File: src/rtl/piso_shift_ctrl.sv
// piso_shift_ctrl: parallel-in / serial-out shift register with a load
// handshake, a bit counter and frame markers (last, done).
//
// Parameters
//   WIDTH     word width in bits (>= 2)
//   MSB_FIRST 1 = serial order MSB->LSB, 0 = LSB->MSB
// Ports
//   clk, rst_n     clock, asynchronous active-low reset
//   data_in        parallel word, taken when load_valid && load_ready
//   load_valid     upstream word valid
//   load_ready     block accepts a word this cycle (combinational)
//   shift_en       downstream consumes the current bit; 0 = stall
//   serial_out     current serial bit
//   serial_valid   serial_out is a frame bit consumed this cycle
//   last           current bit is the final bit of the word
//   busy           a word is in flight
//   done           one-cycle pulse after the final bit is consumed

// One register bit: load/shift select mux plus its flop.
module piso_bit_cell (
  input  logic clk,
  input  logic rst_n,
  input  logic ld_en,
  input  logic sh_en,
  input  logic clr,
  input  logic ld_bit,
  input  logic nb_bit,
  output logic q
);
  logic bit_d, bit_q;

  // load wins over everything; clr empties the register at end of frame
  always_comb begin
    bit_d = bit_q;
    if (ld_en)      bit_d = ld_bit;
    else if (clr)   bit_d = 1'b0;
    else if (sh_en) bit_d = nb_bit;
  end

  always_ff @(posedge clk or negedge rst_n) begin
    if (!rst_n) bit_q <= 1'b0;
    else        bit_q <= bit_d;
  end

  assign q = bit_q;
endmodule

module piso_shift_ctrl #(
  parameter int WIDTH     = 4,
  parameter bit MSB_FIRST = 1'b1
) (
  input  logic             clk,
  input  logic             rst_n,
  input  logic [WIDTH-1:0] data_in,
  input  logic             load_valid,
  output logic             load_ready,
  input  logic             shift_en,
  output logic             serial_out,
  output logic             serial_valid,
  output logic             last,
  output logic             busy,
  output logic             done
);
  localparam int CW = $clog2(WIDTH);

  typedef enum logic {IDLE = 1'b0, SHIFT = 1'b1} state_t;

  state_t         state_q, state_d;
  logic [CW-1:0]  cnt_q, cnt_d;
  logic           done_d, done_q;
  logic [WIDTH-1:0] sreg_q, nbr;
  logic           in_shift, at_last, load_fire, ld_en, sh_en, clr;

  assign in_shift  = (state_q == SHIFT);
  assign at_last   = in_shift && (cnt_q == CW'(WIDTH-1));
  // rst_n gate keeps ready low while reset is held even though state is IDLE
  assign load_ready = rst_n && (!in_shift || (at_last && shift_en));
  assign load_fire  = load_valid && load_ready;

  assign ld_en = load_fire;
  assign sh_en = in_shift && shift_en && !at_last;
  assign clr   = at_last && shift_en && !load_valid;

  // shifted neighbour per bit; the vacated end fills with 0
  genvar i;
  generate
    for (i = 0; i < WIDTH; i++) begin : g_bit
      if (MSB_FIRST) begin : g_msb
        if (i == 0) begin : g_end
          assign nbr[i] = 1'b0;
        end else begin : g_mid
          assign nbr[i] = sreg_q[i-1];
        end
      end else begin : g_lsb
        if (i == WIDTH-1) begin : g_end
          assign nbr[i] = 1'b0;
        end else begin : g_mid
          assign nbr[i] = sreg_q[i+1];
        end
      end

      piso_bit_cell u_cell (
        .clk    (clk),
        .rst_n  (rst_n),
        .ld_en  (ld_en),
        .sh_en  (sh_en),
        .clr    (clr),
        .ld_bit (data_in[i]),
        .nb_bit (nbr[i]),
        .q      (sreg_q[i])
      );
    end
  endgenerate

  always_comb begin
    state_d = state_q;
    cnt_d   = cnt_q;
    done_d  = 1'b0;
    case (state_q)
      IDLE: begin
        if (load_fire) begin
          state_d = SHIFT;
          cnt_d   = '0;
        end
      end
      SHIFT: begin
        if (shift_en) begin
          if (!at_last) begin
            cnt_d = cnt_q + CW'(1);
          end else begin
            done_d = 1'b1;
            cnt_d  = '0;
            // back-to-back: a waiting word is taken on the last-bit edge
            if (!load_valid) state_d = IDLE;
          end
        end
      end
      default: state_d = IDLE;
    endcase
  end

  always_ff @(posedge clk or negedge rst_n) begin
    if (!rst_n) begin
      state_q <= IDLE;
      cnt_q   <= '0;
      done_q  <= 1'b0;
    end else begin
      state_q <= state_d;
      cnt_q   <= cnt_d;
      done_q  <= done_d;
    end
  end

  assign busy         = in_shift;
  assign serial_out   = in_shift && (MSB_FIRST ? sreg_q[WIDTH-1] : sreg_q[0]);
  assign serial_valid = in_shift && shift_en;
  assign last         = at_last;
  assign done         = done_q;
endmodule
File: config.mk
export PLATFORM = ihp-sg13g2
export DESIGN_NAME = piso_shift_ctrl
export DESIGN_NICKNAME = d
export VERILOG_FILES = /design/src/rtl/piso_shift_ctrl.sv
export SDC_FILE = /design/constraint.sdc
export NUM_CORES = 1
export LEC_CHECK = 0
export BUFFER_PORTS_ARGS = -buffer_cell sg13g2_buf_2
export CORE_AREA = 17 17 80 83
export DETAILED_ROUTE_END_ITERATION = 8
export DIE_AREA = 0 0 97 100
export GPL_ROUTABILITY_DRIVEN = 0
export PLACE_DENSITY = 0.41
export RECOVER_POWER = 25
export SYNTH_ARGS = -nofsm -noshare
export SYNTH_HDL_FRONTEND = slang
export SYNTH_HIERARCHICAL = 1
export SYNTH_SLANG_ARGS = --single-unit
export TNS_END_PERCENT = 1
File: constraint.sdc
create_clock -name clk -period 1.1 [get_ports clk]
set_input_delay 0.11 -clock clk [delete_from_list [all_inputs] [get_ports clk]]
set_output_delay 0.11 -clock clk [all_outputs]
set_load 0.01 [all_outputs]
==> results.sh, run 1 <==
export IMPL_outcome="finished, final reports clean"
export IMPL_cts_sinks=8
export IMPL_layout_nets=78
export IMPL_peakVddDrop_uv=4080
export IMPL_worstPathCellList="nand2_2 > o21ai_1 > and3_1 > and2_1 > a21o_1"
export IMPL_slowest_delay_ns=0.24
export IMPL_gr_total_overflow=0
export IMPL_cts_max_path_buffers=2
export IMPL_holdBufCountCts=0
export IMPL_areaGrowthSynthToFinish_pct=21.1
export IMPL_synthDistinctLibCells=15
export IMPL_hp_class="primary input to flip-flop"
export IMPL_pwr_share_clk_pct=11.2
export IMPL_cts_resized=0
export IMPL_hold_viol_final=0
export IMPL_portBuffers=13
export IMPL_rsz0062_at_grt="no"
export IMPL_post_drt_via_cell_ratio=5.47
export IMPL_ys_seq_area_share_pct=49.4
export IMPL_finalSetupViolCount=0
export IMPL_slew_violations=0
export IMPL_netlist_area_sq_um=793
export IMPL_timing_rr_start="cnt_q[0]$_DFFE_PN0P_"
export IMPL_startpoint="cnt_q[0]$_DFFE_PN0P_"
export IMPL_crit_path_max_fanout=8
export IMPL_swShare_pct=24.7
export IMPL_power_density_mw_per_mm2=1100
export IMPL_route_vias_total=372
export IMPL_timing_final_crit_period_ns=0.989
export IMPL_ant_nets=0
export IMPL_worst_pin_slew_ns=0.304
export IMPL_diodes=0
export IMPL_startpoint_type="flip-flop"
export IMPL_fin_crit_sh_pct=89.9
export IMPL_antenna_found_initial=0
export IMPL_cts_buffers=3
export IMPL_cts_tree="built"
export IMPL_synth_fp_nets=57
export IMPL_clk_latency_ns=0.15
export IMPL_die_y_um=100
export IMPL_drc=0
export IMPL_dp_hpwl_um=1220
export IMPL_yosys_warnings=7
export IMPL_die_area_sq_mm=0.00970
export IMPL_grt_max_degree=9
export IMPL_max_freq_mhz=1010
export IMPL_well_tap_count=0
export IMPL_power_frac_seq_pct=57.0
export IMPL_wire_per_inst_um=22.1
export IMPL_cts_setup_buffers=0
export IMPL_leakage_nw=177
export IMPL_drive_gt1_share_pct=25.0
export IMPL_finalPower_mw=1.06
export IMPL_critPathRequiredTime_ns=1.14
export IMPL_cp_num_buf_inv=0
export IMPL_p_comb_share_pct=31.9
export IMPL_criticalPathCategory="flip-flop to flip-flop"
export IMPL_cp_end_kind="flip-flop"
export IMPL_internal_power_uw=796
export IMPL_finClkSkew_ns=0.0000893
export IMPL_cp_top_family="simple AND/OR/NAND/NOR gates"
export IMPL_hold_start="load_valid"
export IMPL_grt_usage_pct=2.38
export IMPL_drtIter0Drc=17
export IMPL_drt_first_pass_iters=4
export IMPL_max_cap_viol_count=0
export IMPL_switching_power_uw=261
export IMPL_die_x_um=97
export IMPL_clk_pin_slew_ns=0.05
export IMPL_grt_pass1_vias=386
export IMPL_cts_htree_levels=1
export IMPL_cts_root_buffer="buf_2"
export IMPL_start_util_pct=21.0
export IMPL_syn_area_per_cell_sq_um=16.2
export IMPL_row_count=16
export IMPL_syn_inst=49
export IMPL_drv_fanout=0
export IMPL_cp_arrival_ns=1.03
export IMPL_wirelength_um=1500
export IMPL_slowest_stage="and3_1"
export IMPL_slew_headroom_pct=87.9
export IMPL_core_sq_mm=0.00377
export IMPL_grt_pass1_wl_um=2360
export IMPL_fin_setup_tns_ns=0
export IMPL_ys_seq_elements=8
export IMPL_pin_count=14
==> routing by layer <==
metal / track usage, % / up-vias / wire length [um]
Metal1: - / 208 / -
Metal5: 0 / - / 0
Metal4: 0 / 0 / 0
Metal3: 3.95 / 0 / 664
Metal2: 5.86 / 164 / 837
==> registers in the layout (all words and copies together), names as in the netlist <==
| register | flops |
|---|---|
| cnt_q | 2 |
| busy | 1 |
| done | 1 |
| g_bit.u_cell/q | 4 |
==> kinds of logic (layout without fill, tap and decap cells) <==
group / Yosys count / after routing / synth area share [%]
other: 1 / 1 / 0.915
flip-flops: 8 / 8 / 49.4
AO/OA/AOI/OAI: 10 / 10 / 13.3
multiplexers: 4 / 4 / 9.15
buffers and inverters: 4 / 23 / 2.75
AND/OR/NAND/NOR: 22 / 22 / 24.5
==> cell usage in the layout (no fill, tap or decap), drive strengths merged <==
master  netlist  final
dfrbpq        8      8
a21o          4      4
and2          7      7
nand3         1      1
o21ai         3      3
nor2b         1      1
a21oi         3      3
and3          2      2
buf           0     19
mux2          4      4
inv           4      4
nor3          2      2
tielo         1      1
nand2         4      4
nor2          5      5
==> cell type report <==
type | instances | area, sq um
Fill cell | 280 | 2810
Sequential cell | 8 | 392
Multi-Input combinational cell | 36 | 372
Timing Repair Buffer | 16 | 140
Clock buffer | 3 | 27.2
Inverter | 4 | 21.8
Tie cell | 1 | 7.26
==> cells in the mapped netlist, drive strengths merged <==
master / count / area [sq um]
mux2: 4 / 72.6
nor2: 5 / 36.3
nor3: 2 / 18.1
nand2: 4 / 32.7
a21oi: 3 / 27.2
and2: 7 / 63.5
tielo: 1 / 7.26
nand3: 1 / 9.07
dfrbpq: 8 / 392
nor2b: 1 / 9.07
inv: 4 / 21.8
a21o: 4 / 50.8
o21ai: 3 / 27.2
and3: 2 / 25.4
==> power by group through the flow <==
stage / clock network, mW / registers, mW / logic, mW
2_1_floorplan: 0 / 0.607 / 0.224
3_3_place_gp: 0 / 0.613 / 0.343
3_5_place_dp: 0 / 0.610 / 0.338
4_1_cts: 0.121 / 0.602 / 0.343
5_1_grt: 0.132 / 0.609 / 0.377
6_report: 0.118 / 0.602 / 0.337
==> path summary, 6_finish.rpt <==
| path | endpoint | slack [ns] | cells after the start |
|---|---|---|---|
| max in group asynchronous | g_bit[0].u_cell/q$_DFFE_PN0P_ | 0.68 | 2 |
| hold reg to reg | done$_DFF_PN0_ | 0.32 | 2 |
| hold / removal | busy$_DFF_PN0_ | 0.15 | 3 |
| setup / recovery | g_bit[0].u_cell/q$_DFFE_PN0P_ | 0.11 | 5 |
| setup reg to reg | g_bit[0].u_cell/q$_DFFE_PN0P_ | 0.11 | 5 |
| min in group asynchronous | cnt_q[0]$_DFFE_PN0P_ | 0.19 | 1 |
==> tightest hold or removal path: cells and delay by family <==
kind / cells / cell delay (ns)
compound gates: 1 / 0.04
buf+inv: 1 / 0.07
simple gates: 1 / 0.05
==> through the flow <==
stage	hold WS, ns	instance area (sq um)	setup WS (ns)	cells	util (%)
finish	0.153	960	0.111	68	25.4
global route	0.159	960	0.00280	68	25.4
CTS	0.147	960	0.0938	68	25.4
detailed placement	0.307	933	0.101	65	24.7
global placement	0.311	933	0.0814	65	24.7
floorplan	0.207	793	0.0944	49	-
No activity file was read; power rests on OpenSTA's default activity.
==> run 2, diff against run 1 <==
--- a/config.mk
+++ b/config.mk
@@ -6,9 +6,9 @@
 export NUM_CORES = 1
 export LEC_CHECK = 0
 export BUFFER_PORTS_ARGS = -buffer_cell sg13g2_buf_2
-export CORE_AREA = 17 17 80 83
+export CORE_AREA = 35 35 98 101
 export DETAILED_ROUTE_END_ITERATION = 8
-export DIE_AREA = 0 0 97 100
+export DIE_AREA = 0 0 133 136
 export GPL_ROUTABILITY_DRIVEN = 0
 export PLACE_DENSITY = 0.41
 export RECOVER_POWER = 25
==> results.sh, run 2 (synthesis gave the netlist of run 1 again) <==
export IMPL_die_x_um=133
export IMPL_peakVddDrop_uv=1670
export IMPL_slowest_delay_ns=0.23
export IMPL_fin_crit_sh_pct=87.9
export IMPL_timing_final_crit_period_ns=0.967
export IMPL_grt_pass1_wl_um=2650
export IMPL_route_vias_total=365
export IMPL_die_y_um=136
export IMPL_power_density_mw_per_mm2=1100
export IMPL_switching_power_uw=256
export IMPL_drtIter0Drc=16
export IMPL_cts_max_path_buffers=2
export IMPL_dp_cells=65
export IMPL_finalPower_mw=1.05
export IMPL_power_frac_seq_pct=57.5
export IMPL_cp_arrival_ns=1.01
export IMPL_grt_max_degree=9
export IMPL_clk_latency_ns=0.15
export IMPL_drc=0
export IMPL_internal_power_uw=794
export IMPL_r2r_slack_ns=0.13
export IMPL_grt_pass1_vias=419
export IMPL_leakage_nw=179
export IMPL_row_count=16
export IMPL_fin_cells=68
export IMPL_worst_slack_ns=0.133
export IMPL_start_util_pct=20.8
export IMPL_antenna_found_initial=0
export IMPL_ant_nets=0
export IMPL_holdWs_ns=0.145
export IMPL_finalSetupViolCount=0
export IMPL_grt_usage_pct=1.43
export IMPL_cp_end_kind="flip-flop"
export IMPL_worstPathCellList="nand2_2 > o21ai_1 > and3_2 > nor2_1 > a21o_1"
export IMPL_place_ws_ns=0.102
export IMPL_dp_hpwl_um=1490
export IMPL_hp_class="primary input to flip-flop"
export IMPL_dpl_cell_area_sq_um=934
export IMPL_slew_headroom_pct=90.2
export IMPL_outcome="finished, final reports clean"
export IMPL_portBuffers=13
export IMPL_cts_htree_levels=1
export IMPL_pin_count=14
export IMPL_hold_viol_final=0
export IMPL_cts_setup_buffers=0
export IMPL_cts_root_buffer="buf_2"
export IMPL_die_area_sq_mm=0.0181
export IMPL_drt_first_pass_iters=4
export IMPL_startpoint_type="flip-flop"
export IMPL_slew_violations=0
export IMPL_wire_per_inst_um=26.0
export IMPL_cts_tree="built"
export IMPL_gr_total_overflow=0
export IMPL_slowest_stage="dfrbpq_1"
export IMPL_drv_fanout=0
export IMPL_well_tap_count=0
export IMPL_cts_sinks=8
export IMPL_stdcell_area_sq_um=958
export IMPL_finClkSkew_ns=0.00303
export IMPL_wirelength_um=1770
export IMPL_utilization_pct=25.2
export IMPL_swShare_pct=24.4
export IMPL_pwr_share_clk_pct=11.2
export IMPL_critPathRequiredTime_ns=1.15
export IMPL_rsz0062_at_grt="no"
export IMPL_clk_pin_slew_ns=0.05
export IMPL_p_comb_share_pct=31.4
export IMPL_layout_nets=78
export IMPL_cts_buffers=3
export IMPL_areaGrowthSynthToFinish_pct=20.8
export IMPL_crit_path_max_fanout=8
export IMPL_final_cell_mix="buf_2 (15), dfrbpq_1 (8), and2_1 (7), nor2_1 (5)"
export IMPL_criticalPathCategory="flip-flop to flip-flop"
export IMPL_max_cap_viol_count=0
export IMPL_fin_setup_tns_ns=0
export IMPL_final_common_cell="buf_2"
export IMPL_post_drt_via_cell_ratio=5.37
export IMPL_core_sq_mm=0.00380
export IMPL_worst_pin_slew_ns=0.246
export IMPL_largest_reg_flops=4
export IMPL_cp_top_family="simple AND/OR/NAND/NOR gates"
export IMPL_diodes=0
export IMPL_max_freq_mhz=1030
export IMPL_cp_num_buf_inv=0
export IMPL_drive_gt1_share_pct=25.0
run 2: area by class of cell:
class	instances	area [sq um]
fillers	279	2840
flip-flops and latches	8	392
multi-input cells	36	372
repair buffers	16	138
clock buffers	3	27.2
inverters	4	21.8
tie cells	1	7.26
run 2: worst min-delay path, cell delays in order:
cell and delay (ns):
buf_2 0.07, o21ai_1 0.04, nand2_1 0.04
run 2: repair_timing:
| action | CTS | global route |
|---|---|---|
| hold buffers | 0 | 0 |
| resized for setup | 0 | 1 |
| endpoints found under the setup margin | 0 | 2 |
run 2: per-layer routing:
metal / vias up / global-route usage [%] / wire (um)
Metal2: 155 / 3.35 / 921
Metal3: 2 / 2.46 / 841
Metal4: 0 / 0 / 1
Metal5: - / 0 / 0
Metal1: 208 / - / -
run 2: worst paths after layout:
check | start | endpoint | cells past startpoint
max | cnt_q[0]$_DFFE_PN0P_ | g_bit[1].u_cell/q$_DFFE_PN0P_ | 5
min | load_valid | busy$_DFF_PN0_ | 3
max reg2reg | cnt_q[0]$_DFFE_PN0P_ | g_bit[1].u_cell/q$_DFFE_PN0P_ | 5
min reg2reg | cnt_q[1]$_DFFE_PN0P_ | done$_DFF_PN0_ | 2
max in group asynchronous | rst_n | cnt_q[1]$_DFFE_PN0P_ | 2
min in group asynchronous | rst_n | g_bit[2].u_cell/q$_DFFE_PN0P_ | 1
run 2: power groups by stage:
| stage | registers, mW | clock network (mW) | logic [mW] |
|---|---|---|---|
| finish | 0.604 | 0.117 | 0.330 |
| global route | 0.615 | 0.131 | 0.369 |
| CTS | 0.607 | 0.121 | 0.340 |
| floorplan | 0.607 | 0 | 0.224 |
| detailed placement | 0.613 | 0 | 0.337 |
| global placement | 0.612 | 0 | 0.340 |
